===== config.mk =====
export PLATFORM = asap7
export DESIGN_NAME = alu_arbiter
export DESIGN_NICKNAME = d
export VERILOG_FILES = /design/src/rtl/alu_arb_pkg.sv /design/src/rtl/Simple_ALU.sv /design/src/rtl/rr_arbiter.sv /design/src/rtl/alu_arbiter.sv
export SDC_FILE = /design/constraint.sdc
export NUM_CORES = 1
export LEC_CHECK = 0
export BUFFER_PORTS_ARGS = -buffer_cell BUFx4_ASAP7_75t_R
export CORE_MARGIN = 1.5
export CORE_UTILIZATION = 45
export CORNER = TC
export DETAILED_ROUTE_END_ITERATION = 8
export GPL_ROUTABILITY_DRIVEN = 0
export GPL_TIMING_DRIVEN = 1
export PLACE_DENSITY = 0.7
export SETUP_SLACK_MARGIN = 20.0
export SLEW_MARGIN = 30
export SYNTH_ARGS = -nofsm -noshare
export SYNTH_HDL_FRONTEND = slang
export SYNTH_SLANG_ARGS = --single-unit

===== constraint.sdc =====
# times in ps, capacitances in fF
create_clock -name clk_i -period 350 [get_ports clk_i]
set_input_delay 17.5 -clock clk_i [delete_from_list [all_inputs] [get_ports clk_i]]
set_output_delay 17.5 -clock clk_i [all_outputs]
set_load 0.5 [all_outputs]

===== src/rtl/alu_arb_pkg.sv =====
// Shared types and constants for the round-robin ALU arbiter and its ALU.
// The optional grant statistics are controlled by the ALU_ARB_STATS_EN macro.
package alu_arb_pkg;

    typedef enum logic [1:0] {
        IDLE = 2'd0,
        EXEC = 2'd1,
        RESP = 2'd2
    } state_t;

    localparam logic [2:0] OP_ADD = 3'b000;
    localparam logic [2:0] OP_SUB = 3'b001;
    localparam logic [2:0] OP_SLL = 3'b010;
    localparam logic [2:0] OP_SRL = 3'b011;
    localparam logic [2:0] OP_AND = 3'b100;
    localparam logic [2:0] OP_OR  = 3'b101;
    localparam logic [2:0] OP_XOR = 3'b110;
    localparam logic [2:0] OP_EQL = 3'b111;

    localparam int CNT_W = 16;

    // Width of a requester index; at least one bit.
    function automatic int idx_w(input int n);
        return (n > 1) ? $clog2(n) : 1;
    endfunction

endpackage


===== src/rtl/Simple_ALU.sv =====
// 8-bit combinational ALU shared by the arbiter's requesters.
// Shifts use the low three bits of b; EQL returns 1 when a equals b, else 0.
module Simple_ALU
    import alu_arb_pkg::*;
(
    input  logic [7:0] a_i,
    input  logic [7:0] b_i,
    input  logic [2:0] op_i,
    output logic [7:0] alu_o
);

    always_comb begin
        alu_o = '0;
        case (op_i)
            OP_ADD:  alu_o = a_i + b_i;
            OP_SUB:  alu_o = a_i - b_i;
            OP_SLL:  alu_o = a_i << b_i[2:0];
            OP_SRL:  alu_o = a_i >> b_i[2:0];
            OP_AND:  alu_o = a_i & b_i;
            OP_OR:   alu_o = a_i | b_i;
            OP_XOR:  alu_o = a_i ^ b_i;
            OP_EQL:  alu_o = {7'd0, (a_i == b_i)};
            default: alu_o = '0;
        endcase
    end

endmodule


===== src/rtl/rr_arbiter.sv =====
// Combinational round-robin picker: grants the first requester found searching
// upward from (last+1) mod NUM_REQ, wrapping; no grant when nothing requests.
module rr_arbiter #(
    parameter int NUM_REQ = 2,
    parameter int IDX_W   = 1
) (
    input  logic [NUM_REQ-1:0] req,
    input  logic [IDX_W-1:0]   last,
    output logic [NUM_REQ-1:0] gnt,
    output logic [IDX_W-1:0]   gnt_idx
);

    logic [IDX_W-1:0] cand;

    // Walk from farthest to nearest so the nearest requester overwrites the rest.
    always_comb begin
        gnt     = '0;
        gnt_idx = '0;
        cand    = '0;
        for (int i = NUM_REQ; i >= 1; i--) begin
            cand = IDX_W'((int'(last) + i) % NUM_REQ);
            if (req[cand]) begin
                gnt       = '0;
                gnt[cand] = 1'b1;
                gnt_idx   = cand;
            end
        end
    end

endmodule


===== src/rtl/alu_arbiter.sv =====
// Shares one Simple_ALU between NUM_REQ valid/ready requesters, round-robin.
// Define ALU_ARB_STATS_EN to add per-requester saturating grant counters (gnt_cnt_o).
//
// Handshakes: a request transfers on a cycle where req_valid_i[k] & req_ready_o[k];
// a response transfers where rsp_valid_o[k] & rsp_ready_i[k]. Valid never depends
// on ready, and a presented request must hold a/b/op stable until it transfers.
module alu_arbiter
    import alu_arb_pkg::*;
#(
    parameter int DATA_W  = 8,
    parameter int OP_W    = 3,
    parameter int NUM_REQ = 2
) (
    input  logic                      clk_i,
    input  logic                      rst_i,
    input  logic [NUM_REQ-1:0]        req_valid_i,
    output logic [NUM_REQ-1:0]        req_ready_o,
    input  logic [NUM_REQ*DATA_W-1:0] req_a_i,
    input  logic [NUM_REQ*DATA_W-1:0] req_b_i,
    input  logic [NUM_REQ*OP_W-1:0]   req_op_i,
    output logic [NUM_REQ-1:0]        rsp_valid_o,
    input  logic [NUM_REQ-1:0]        rsp_ready_i,
    output logic [DATA_W-1:0]         rsp_data_o,
    output logic                      busy_o
`ifdef ALU_ARB_STATS_EN
    ,
    output logic [NUM_REQ*CNT_W-1:0]  gnt_cnt_o
`endif
);

    localparam int IDX_W = idx_w(NUM_REQ);

    state_t             state_q, state_d;
    logic [IDX_W-1:0]   last_q, gnt_q, arb_idx;
    logic [NUM_REQ-1:0] arb_gnt;
    logic [DATA_W-1:0]  a_q, b_q, alu_res, rsp_data_q;
    logic [OP_W-1:0]    op_q;
    logic               req_fire, rsp_fire;

    rr_arbiter #(
        .NUM_REQ (NUM_REQ),
        .IDX_W   (IDX_W)
    ) u_arb (
        .req     (req_valid_i),
        .last    (last_q),
        .gnt     (arb_gnt),
        .gnt_idx (arb_idx)
    );

    Simple_ALU u_alu (
        .a_i   (a_q),
        .b_i   (b_q),
        .op_i  (op_q),
        .alu_o (alu_res)
    );

    // The arbiter only grants valid requesters, so any grant in IDLE is a transfer.
    assign req_fire = (state_q == IDLE) && (|arb_gnt);
    assign rsp_fire = (state_q == RESP) && rsp_ready_i[gnt_q];

    always_ff @(posedge clk_i) begin
        if (rst_i) begin
            state_q <= IDLE;
        end else begin
            state_q <= state_d;
        end
    end

    always_comb begin
        state_d = state_q;
        case (state_q)
            IDLE:    if (req_fire) state_d = EXEC;
            EXEC:    state_d = RESP;
            RESP:    if (rsp_fire) state_d = IDLE;
            default: state_d = IDLE;
        endcase
    end

    always_comb begin
        req_ready_o = '0;
        rsp_valid_o = '0;
        busy_o      = 1'b1;
        case (state_q)
            IDLE: begin
                req_ready_o = arb_gnt;
                busy_o      = 1'b0;
            end
            RESP:    rsp_valid_o[gnt_q] = 1'b1;
            default: ;
        endcase
    end

    always_ff @(posedge clk_i) begin
        if (rst_i) begin
            a_q        <= '0;
            b_q        <= '0;
            op_q       <= '0;
            gnt_q      <= '0;
            last_q     <= IDX_W'(NUM_REQ - 1);
            rsp_data_q <= '0;
        end else begin
            if (req_fire) begin
                a_q   <= req_a_i[arb_idx*DATA_W +: DATA_W];
                b_q   <= req_b_i[arb_idx*DATA_W +: DATA_W];
                op_q  <= req_op_i[arb_idx*OP_W +: OP_W];
                gnt_q <= arb_idx;
            end
            if (state_q == EXEC) begin
                rsp_data_q <= alu_res;
            end
            if (rsp_fire) begin
                last_q <= gnt_q;
            end
        end
    end

    assign rsp_data_o = rsp_data_q;

`ifdef ALU_ARB_STATS_EN
    logic [CNT_W-1:0] cnt_q [NUM_REQ];

    always_ff @(posedge clk_i) begin
        if (rst_i) begin
            for (int k = 0; k < NUM_REQ; k++) begin
                cnt_q[k] <= '0;
            end
        end else if (req_fire && (cnt_q[arb_idx] != '1)) begin
            cnt_q[arb_idx] <= cnt_q[arb_idx] + 1'b1;
        end
    end

    always_comb begin
        gnt_cnt_o = '0;
        for (int k = 0; k < NUM_REQ; k++) begin
            gnt_cnt_o[k*CNT_W +: CNT_W] = cnt_q[k];
        end
    end
`endif

endmodule


==> impl_metrics.csv, run 1 <==
group,metric,value,unit
clocking,tritoncts,"built",
logic_synthesis,syn-cell-area,47.5,um2
floorplan,rows,37,
critical_path,slowest_stage,"DFFHQNx1",
logic_synthesis,ys.flop_type,"DFFHQNx1",
drt,first_iter_violations,129,
timing,fmax,2980,MHz
floorplan,die_width,13.3,um
timing,worst_pin_slew,158,ps
power,power_frac_seq,0.261,
logic_synthesis,async_flop_share,0,
power,power_density,9780,mW/mm2
placement,dp_hpwl,911,um
critical_path,critical_path_class,"flip-flop to flip-flop",
cells_and_area,area_growth,17.5,%
grt,grt_pass1_wl,1.86,mm
drt,wl_per_cell,2.21,um
timing,fin_tns_setup,0,ps
timing,relSlewSlack,0.507,
grt,grt_use_total,0.0792,
drt,wirelength,1.20,mm
timing,setup_ws,14.8,ps
timing,grt_setup_unrepaired,"true",
logic_synthesis,synth-seq-cells,31,
run_status,status,"completed",
clocking,h-tree-depth,2,
critical_path,crit_path_end,"rsp_data_o[5]$_SDFFE_PP0P_",
cells_and_area,layout.nets,514,
grt,grt_overflow,0,
timing,whs,4.24,ps
power,power_switching,196,uW
clocking,clockBufferDepth,2,
logic_synthesis,synth-seq-area-share,0.190,
drt,dr_total_vias,4126,
power,ir_worst_vdd,0.00320,V
grt,grt_max_degree,41,
power,comb_power_share,0.509,
cells_and_area,drive_above_1_share,0.502,
logic_synthesis,synth_area_leaders,"DFFHQNx1 (19%), OA211x2 (10%), AO21x1 (8.7%), NAND2x1 (7.7%), AND2x2 (4.8%)",
power,power,546,uW
clocking,numCtsBuffers,5,
floorplan,io_pins,57,
critical_path,r2r-end,"rsp_data_o[5]$_SDFFE_PP0P_",
floorplan,coreArea,102,um2
timing,slew_violations,0,
placement,placement.io_buffers,56,
logic_synthesis,yosysTopAreaCellShare,0.190,
logic_synthesis,synth_cell_type_count,45,
drt,vias_per_cell,7.61,
placement,dp.cells,529,
floorplan,die-area,176,um2
critical_path,crit_arrival,391,ps
clocking,root_buffer,"BUFx2",
critical_path,reg2reg_from,"a_q[0]$_SDFFE_PP0P_",
cells_and_area,stdcell_count,542,
cells_and_area,n_antenna_cell,0,
drt,antenna_left,0,
clocking,clock_sinks,31,
critical_path,startpoint,"a_q[0]$_SDFFE_PP0P_",
timing,skew,5.67,ps
logic_synthesis,synth.avg_cell_area,0.115,um2
logic_synthesis,syn-instance-count,413,
logic_synthesis,yosysWarnings,1,
timing,hold_violations,0,
logic_synthesis,synthTopCellsByCount,"AO21x1 (47), NAND2x1 (42), OA211x2 (41)",
critical_path,cp-start-kind,"flip-flop",
critical_path,r2r_cells,10,
min_path,min_path_type,"primary input to flip-flop",
critical_path,endpoint_kind,"flip-flop",
logic_synthesis,synth_nets,460,
clocking,clk_latency,54,ps
grt,first_global_vias,3727,
logic_synthesis,synth.most_common_cell,"AO21x1",
drt,drtPass1Iterations,4,
drt,drc,0,
clocking,path_clk_slew,38,ps
critical_path,required,406,ps
logic_synthesis,synth_top_area_cell,"DFFHQNx1",
critical_path,reg2reg_slack,15,ps
critical_path,path_cells,"NOR2x2, FAx1, INVx1, FAx1, MAJx2, MAJx2, XOR2x2, AND2x2, OR5x1, OA21x2",
cells_and_area,fill_cells,553,
critical_path,critPathMaxFanout,2,
power,leakagePower,0.0504,uW
power,p_sw_frac,0.359,
timing,finalCritPeriodShare,0.958,
run,cap_violations,0,
timing,fin_crit,335,ps
placement,pre_cts_ws,14.5,ps
min_path,min_from,"rsp_ready_i[1]",
floorplan,start_util,0.464,
floorplan,die_y,13.3,um
timing,setup_viol,0,
critical_path,slowest_delay,71,ps
power,clkPwrFrac,0.230,
power,p_int,350,uW
[routing by layer]
| layer | part of all wire | GRT usage | routed length, um |
|---|---|---|---|
| M7 | 0 | 0 | 0 |
| M6 | 0 | 0 | 0 |
| M5 | 0.028 | 0.0173 | 34 |
| M4 | 0.12 | 0.0302 | 148 |
| M3 | 0.47 | 0.154 | 560 |
| M2 | 0.38 | 0.183 | 452 |
[how the worst min path moves through the flow]
stage / cells past startpoint / slack, ps / end
4_1_cts: 3 / 3 / last_q$_SDFFE_PP1P_
2_1_floorplan: 2 / 40 / rsp_data_o[0]$_SDFFE_PP0P_
3_3_place_gp: 2 / 47 / rsp_data_o[0]$_SDFFE_PP0P_
3_5_place_dp: 2 / 47 / rsp_data_o[0]$_SDFFE_PP0P_
6_report: 3 / 4 / last_q$_SDFFE_PP1P_
5_1_grt: 3 / 3 / last_q$_SDFFE_PP1P_
[kinds of logic (layout without fill, tap and decap cells)]
logic type,Yosys count,count (layout),synth area share
AOI/OAI and AO/OA,148,148,0.360
and+or+nand+nor,134,134,0.255
buffers and inverters,77,132,0.117
DFF,31,31,0.190
xor gates and xnor gates,14,14,0.0479
adders and majority gates,9,9,0.0295
[critical path, delay by kind of cell (launching register included)]
kind            cells  cell delay (ps)
flops               1               71
buf+inv             1               20
simple gates        3               76
fa+ha+maj           4              118
compound gates      1               25
xor+xnor            1               27
[state kept, by name (all words and copies together), names as in the netlist]
| name | count |
|---|---|
| b_q | 8 |
| gnt_q | 1 |
| op_q | 3 |
| a_q | 8 |
| last_q | 1 |
| state_q | 2 |
| rsp_data_o | 8 |
[cell type report]
| cell class | count | area, um2 | area share |
|---|---|---|---|
| well taps | 74 | 2.16 | 0.0387 |
| inverters | 40 | 1.97 | 0.0353 |
| repair buffers | 84 | 8.18 | 0.147 |
| flip-flops and latches | 31 | 9.04 | 0.162 |
| multi-input cells | 305 | 33.0 | 0.592 |
| clock buffers | 8 | 1.44 | 0.0259 |
[stage by stage]
| step | util | cell area [um2] |
|---|---|---|
| 5_1_grt | 0.545 | 55.8 |
| 3_5_place_dp | 0.525 | 53.9 |
| 4_1_cts | 0.544 | 55.7 |
| 2_1_floorplan | - | 47.9 |
| 6_report | 0.545 | 55.8 |
| 3_3_place_gp | 0.525 | 53.9 |
[timing repair]
item	in CTS	in global routing
hold buffers	3	0
hold endpoints to repair	6	0
cloned	0	0
setup endpoints to repair	4	5
setup buffers	1	1
pin swaps	5	10
gates resized for setup	3	0
[cell usage in the layout, fill, tap and decap left out, types with 3 or more instances in the layout]
master,instances
INVx2,5
OA21x2,18
BUFx2,8
AOI221x1,3
AOI211x1,3
OA22x2,4
DFFHQNx1,31
AO221x1,5
AND4x1,9
AND2x2,26
MAJx2,6
OR3x1,12
AOI21x1,3
BUFx4,56
AO32x1,4
BUFx3,24
NAND2x1,41
INVx1,32
NOR2x1,5
OR4x1,7
XOR2x2,5
AND3x1,12
XNOR2x2,7
OR2x2,17
FAx1,3
AO21x1,47
OA211x2,41
OAI21x1,6
[power by group through the flow]
stage / Sequential, uW / Clock (uW) / Combinational (uW)
2_1_floorplan: 139 / 0 / 241
3_3_place_gp: 147 / 0 / 269
3_5_place_dp: 147 / 0 / 271
4_1_cts: 142 / 127 / 274
5_1_grt: 143 / 130 / 288
6_report: 142 / 126 / 278
Power figures use the tool's default switching activity.
==> inputs of run 2 (changes only) <==
--- a/config.mk
+++ b/config.mk
@@ -12,8 +12,9 @@
 export DETAILED_ROUTE_END_ITERATION = 8
 export GPL_ROUTABILITY_DRIVEN = 0
 export GPL_TIMING_DRIVEN = 1
+export MAX_ROUTING_LAYER = M5
 export PLACE_DENSITY = 0.7
-export SETUP_SLACK_MARGIN = 20.0
+export SETUP_SLACK_MARGIN = 2.0
 export SLEW_MARGIN = 30
 export SYNTH_ARGS = -nofsm -noshare
 export SYNTH_HDL_FRONTEND = slang
==> impl_metrics.csv, run 2 (same netlist as run 1, synthesis figures left out) <==
group,metric,value,unit
run_status,status,"completed",
power,power_switching,197,uW
critical_path,reg2reg_slack,11,ps
drt,antenna_left,0,
critical_path,r2r_cells,11,
clocking,path_clk_slew,36,ps
critical_path,endpoint_kind,"flip-flop",
power,ir_worst_vdd,0.00311,V
timing,skew,5.38,ps
critical_path,critPathMaxFanout,2,
placement,placement.io_buffers,56,
critical_path,path_cells,"BUFx3, NOR2x2, FAx1, INVx1, FAx1, MAJx2, MAJx2, XOR2x2, AND2x2, OR5x1, OA21x2",
grt,grt_pass1_wl,1.89,mm
critical_path,startpoint,"b_q[0]$_SDFFE_PP0P_",
power,power,548,uW
power,p_sw_frac,0.359,
critical_path,cp-start-kind,"flip-flop",
clocking,h-tree-depth,2,
power,p_int,352,uW
drt,drtPass1Iterations,4,
timing,worst_pin_slew,138,ps
critical_path,required,407,ps
timing,fmax,2950,MHz
clocking,clockBufferDepth,2,
floorplan,coreArea,102,um2
critical_path,slowest_delay,61,ps
power,clkPwrFrac,0.231,
run,cap_violations,0,
cells_and_area,drive_above_1_share,0.503,
grt,grt_use_total,0.106,
critical_path,crit_arrival,397,ps
drt,drc,0,
clocking,tritoncts,"built",
critical_path,critical_path_class,"flip-flop to flip-flop",
power,power_density,9760,mW/mm2
power,comb_power_share,0.507,
cells_and_area,layout.nets,519,
timing,finalCritPeriodShare,0.970,
clocking,clk_latency,55,ps
drt,dr_total_vias,4079,
min_path,hold_depth,3,
grt,grt_max_degree,27,
timing,fin_crit,339,ps
drt,vias_per_cell,7.46,
grt,first_global_vias,3732,
cells_and_area,n_antenna_cell,0,
drt,wirelength,1.21,mm
timing,hold_violations,0,
drt,wl_per_cell,2.21,um
clocking,clock_sinks,31,
critical_path,r2r-end,"rsp_data_o[5]$_SDFFE_PP0P_",
placement,pre_cts_ws,16.2,ps
power,power_frac_seq,0.262,
floorplan,io_pins,57,
cells_and_area,stdcell_count,547,
power,leakagePower,0.0508,uW
floorplan,start_util,0.464,
min_path,min_path_type,"primary input to flip-flop",
grt,grt_overflow,0,
floorplan,die_width,13.3,um
timing,whs,6.45,ps
drt,first_iter_violations,142,
timing,grt_setup_unrepaired,"false",
floorplan,die-area,176,um2
min_path,holdPathEnd,"last_q$_SDFFE_PP1P_",
min_path,min_from,"rsp_ready_i[1]",
timing,setup_ws,10.7,ps
timing,setup_viol,0,
placement,dp.cells,533,
critical_path,slowest_stage,"DFFHQNx1",
clocking,root_buffer,"BUFx2",
floorplan,rows,37,
cells_and_area,mostFrequentLayoutCells,"BUFx4 (56), AO21x1 (47), NAND2x1 (42)",
cells_and_area,layout_commonest_cell,"BUFx4",
timing,slew_violations,0,
cells_and_area,area_growth,18.3,%
critical_path,reg2reg_from,"b_q[0]$_SDFFE_PP0P_",
timing,relSlewSlack,0.569,
placement,dp_hpwl,934,um
floorplan,die_y,13.3,um
clocking,numCtsBuffers,5,
## run 2: changes by cell type in the layout (fill, tap and decap cells not counted), sizes merged
cell and change:
BUF +5
## run 2: how the worst max path moves through the flow
stage,slack [ps],end
global route,2,rsp_data_o[2]$_SDFFE_PP0P_
global placement,20,rsp_data_o[5]$_SDFFE_PP0P_
CTS,9,rsp_data_o[2]$_SDFFE_PP0P_
detailed placement,16,rsp_data_o[2]$_SDFFE_PP0P_
finish,11,rsp_data_o[5]$_SDFFE_PP0P_
floorplan,-5,rsp_data_o[5]$_SDFFE_PP0P_
## run 2: metal layers
| metal | up-vias | GRT usage | wire length [um] |
|---|---|---|---|
| M2 | 2129 | 0.195 | 461 |
| M6 | 0 | - | 0 |
| M1 | 1583 | - | - |
| M5 | 0 | 0.0244 | 46 |
| M7 | - | - | 0 |
| M4 | 50 | 0.0277 | 149 |
| M3 | 317 | 0.150 | 554 |
## run 2: worst max-delay path: cells and delay by family (launching register included)
kind,cells,cell delay [ps]
DFF,1,61
buffers and inverters,2,44
adders and majority gates,4,117
and+or+nand+nor,3,67
AOI/OAI and AO/OA,1,25
xor gates and xnor gates,1,27
## run 2: cell type report
type                       count  area [um2]
sequential                    31        9.04
clock buffer                   8        1.44
tap                           74        2.16
multi-input combinational    305        33.0
timing repair buffer          89        8.62
fill                         551        46.3
inverter                      40        1.95
## run 2: through the flow
step           cell area, um2  setup TNS, ps  utilization
2_1_floorplan            47.9          -5.71            -
3_3_place_gp             54.2              0        0.529
3_5_place_dp             54.2              0        0.529
4_1_cts                  55.9              0        0.545
5_1_grt                  56.2              0        0.548
6_report                 56.2              0        0.548
## run 2: repair_timing
item | in CTS | in global routing
hold buffers | 3 | 0
endpoints found under the setup margin | 0 | 1
setup buffers | 0 | 3
endpoints found under the hold margin | 6 | 0
resized for setup | 0 | 1
## run 2: power by group through the flow
stage | Clock [uW] | Sequential, uW | Combinational, uW
final | 127 | 144 | 278
after global routing | 131 | 145 | 289
after CTS | 127 | 144 | 273
after detailed placement | 0 | 148 | 272
after global placement | 0 | 148 | 270
after floorplan | 0 | 139 | 241
==> inputs of run 3 (changes only) <==
--- a/config.mk
+++ b/config.mk
@@ -14,6 +14,7 @@
 export GPL_TIMING_DRIVEN = 1
 export MAX_ROUTING_LAYER = M5
 export PLACE_DENSITY = 0.7
+export RECOVER_POWER = 100
 export SETUP_SLACK_MARGIN = 2.0
 export SLEW_MARGIN = 30
 export SYNTH_ARGS = -nofsm -noshare
==> impl_metrics.csv, run 3 (same netlist as run 1, synthesis figures left out) <==
group,metric,value,unit
run_status,status,"completed",
clocking,tritoncts,"built",
timing,grt_setup_unrepaired,"false",
critical_path,slowest_stage,"DFFHQNx1",
drt,route.top_layer_used,"M5",
drt,wl_per_cell,2.21,um
timing,relSlewSlack,0.569,
floorplan,start_util,0.464,
timing,skew,5.43,ps
cells_and_area,n_antenna_cell,0,
power,ir_worst_vdd,0.00311,V
floorplan,rows,37,
critical_path,critical_path_class,"flip-flop to flip-flop",
cells_and_area,layout.nets,519,
timing,setup_ws,9.66,ps
clocking,numCtsBuffers,5,
cells_and_area,drive_above_1_share,0.503,
placement,pre_cts_ws,16.2,ps
timing,fin_tns_setup,0,ps
placement,dp_hpwl,934,um
critical_path,required,408,ps
timing,setup_viol,0,
floorplan,die_width,13.3,um
grt,first_global_vias,3732,
critical_path,path_buf_inv,2,
drt,antenna_left,0,
power,power_density,9750,mW/mm2
timing,worst_pin_slew,138,ps
critical_path,cp-start-kind,"flip-flop",
clocking,path_clk_slew,36,ps
critical_path,endpoint_kind,"flip-flop",
clocking,clock_sinks,31,
cells_and_area,mostFrequentLayoutCells,"BUFx4 (56), AO21x1 (47), NAND2x1 (42)",
floorplan,io_pins,57,
clocking,h-tree-depth,2,
run,cap_violations,0,
timing,hold_violations,0,
min_path,min_path_type,"primary input to flip-flop",
timing,fmax,2940,MHz
power,power,548,uW
timing,finalCritPeriodShare,0.972,
clocking,clk_latency,55,ps
cells_and_area,layout_commonest_cell,"BUFx4",
drt,wl_m3,547,um
drt,vias_per_cell,7.47,
drt,drc,0,
cells_and_area,stdcell_count,547,
drt,drtPass1Iterations,4,
timing,fin_crit,340,ps
critical_path,slowest_delay,61,ps
grt,grt_max_degree,27,
grt,grt_use_total,0.106,
drt,wirelength,1.21,mm
grt,grt_overflow,0,
floorplan,die_y,13.3,um
timing,slew_violations,0,
drt,wl_m2,457,um
placement,dp.cells,533,
clocking,root_buffer,"BUFx2",
critical_path,path_cells,"BUFx3, NOR2x2, FAx1, INVx1, FAx1, MAJx2, MAJx2, XOR2x2, AND2x2, OR5x1, OA21x2",
drt,route.m4.wl,153,um
cells_and_area,area_growth,18.2,%
drt,dr_total_vias,4086,
critical_path,crit_arrival,398,ps
drt,first_iter_violations,141,
critical_path,reg2reg_slack,10,ps
placement,placement.io_buffers,56,
critical_path,cp_top_family,"adder cells",
cells_and_area,final_core_util,0.548,
floorplan,die-area,176,um2
clocking,clockBufferDepth,2,
floorplan,coreArea,102,um2
power,leakagePower,0.0508,uW
grt,grt_pass1_wl,1.89,mm
critical_path,critPathMaxFanout,2,
[run 3: cell count changes in the layout (fill, tap and decap cells not counted)]
cell   previous run  this run
BUFx2             8        10
BUFx3            29        27
[run 3: cell type report]
class	count	area (um2)
Tap cell	74	2.16
Multi-Input combinational cell	305	33.0
Sequential cell	31	9.04
Inverter	40	1.95
Timing Repair Buffer	89	8.59
Fill cell	553	46.3
Clock buffer	8	1.44
[run 3: worst paths after layout]
kind,cells after the start,from,endpoint
setup / recovery,11,b_q[0]$_SDFFE_PP0P_,rsp_data_o[5]$_SDFFE_PP0P_
hold / removal,3,rsp_ready_i[1],last_q$_SDFFE_PP1P_
setup reg to reg,11,b_q[0]$_SDFFE_PP0P_,rsp_data_o[5]$_SDFFE_PP0P_
hold reg to reg,1,rsp_data_o[0]$_SDFFE_PP0P_,rsp_data_o[0]$_SDFFE_PP0P_
[run 3: worst register-to-register path, stage delays in order (launching register included)]
cell,delay [ps]
DFFHQNx1,61
BUFx3,23
NOR2x2,12
FAx1,31
INVx1,21
FAx1,32
MAJx2,32
MAJx2,25
XOR2x2,27
AND2x2,19
OR5x1,37
OA21x2,25
[run 3: through the flow]
step	area, um2	hold slack (ps)
floorplan	47.9	40.3
global placement	54.2	46.4
detailed placement	54.2	46.9
CTS	55.9	6.16
global route	56.2	4.51
finish	56.2	6.42
[run 3: report_power, final]
part | total, uW | internal [uW] | switching (uW)
Sequential | 144 | 124 | 20.1
Clock | 127 | 82.9 | 44.1
Combinational | 277 | 145 | 132
Total | 548 | 351 | 197
[run 3: metal layers]
| layer | vias to the layer above | global-route usage |
|---|---|---|
| M7 | - | - |
| M6 | 0 | - |
| M5 | 0 | 0.0244 |
| M4 | 54 | 0.0277 |
| M3 | 340 | 0.150 |
| M2 | 2109 | 0.195 |
| M1 | 1583 | - |
[run 3: what timing repair did]
item,in CTS,in global routing
gates resized for setup,0,1
hold buffers,3,0
setup endpoints to repair,0,1
setup buffers,0,3
endpoints found under the hold margin,6,0
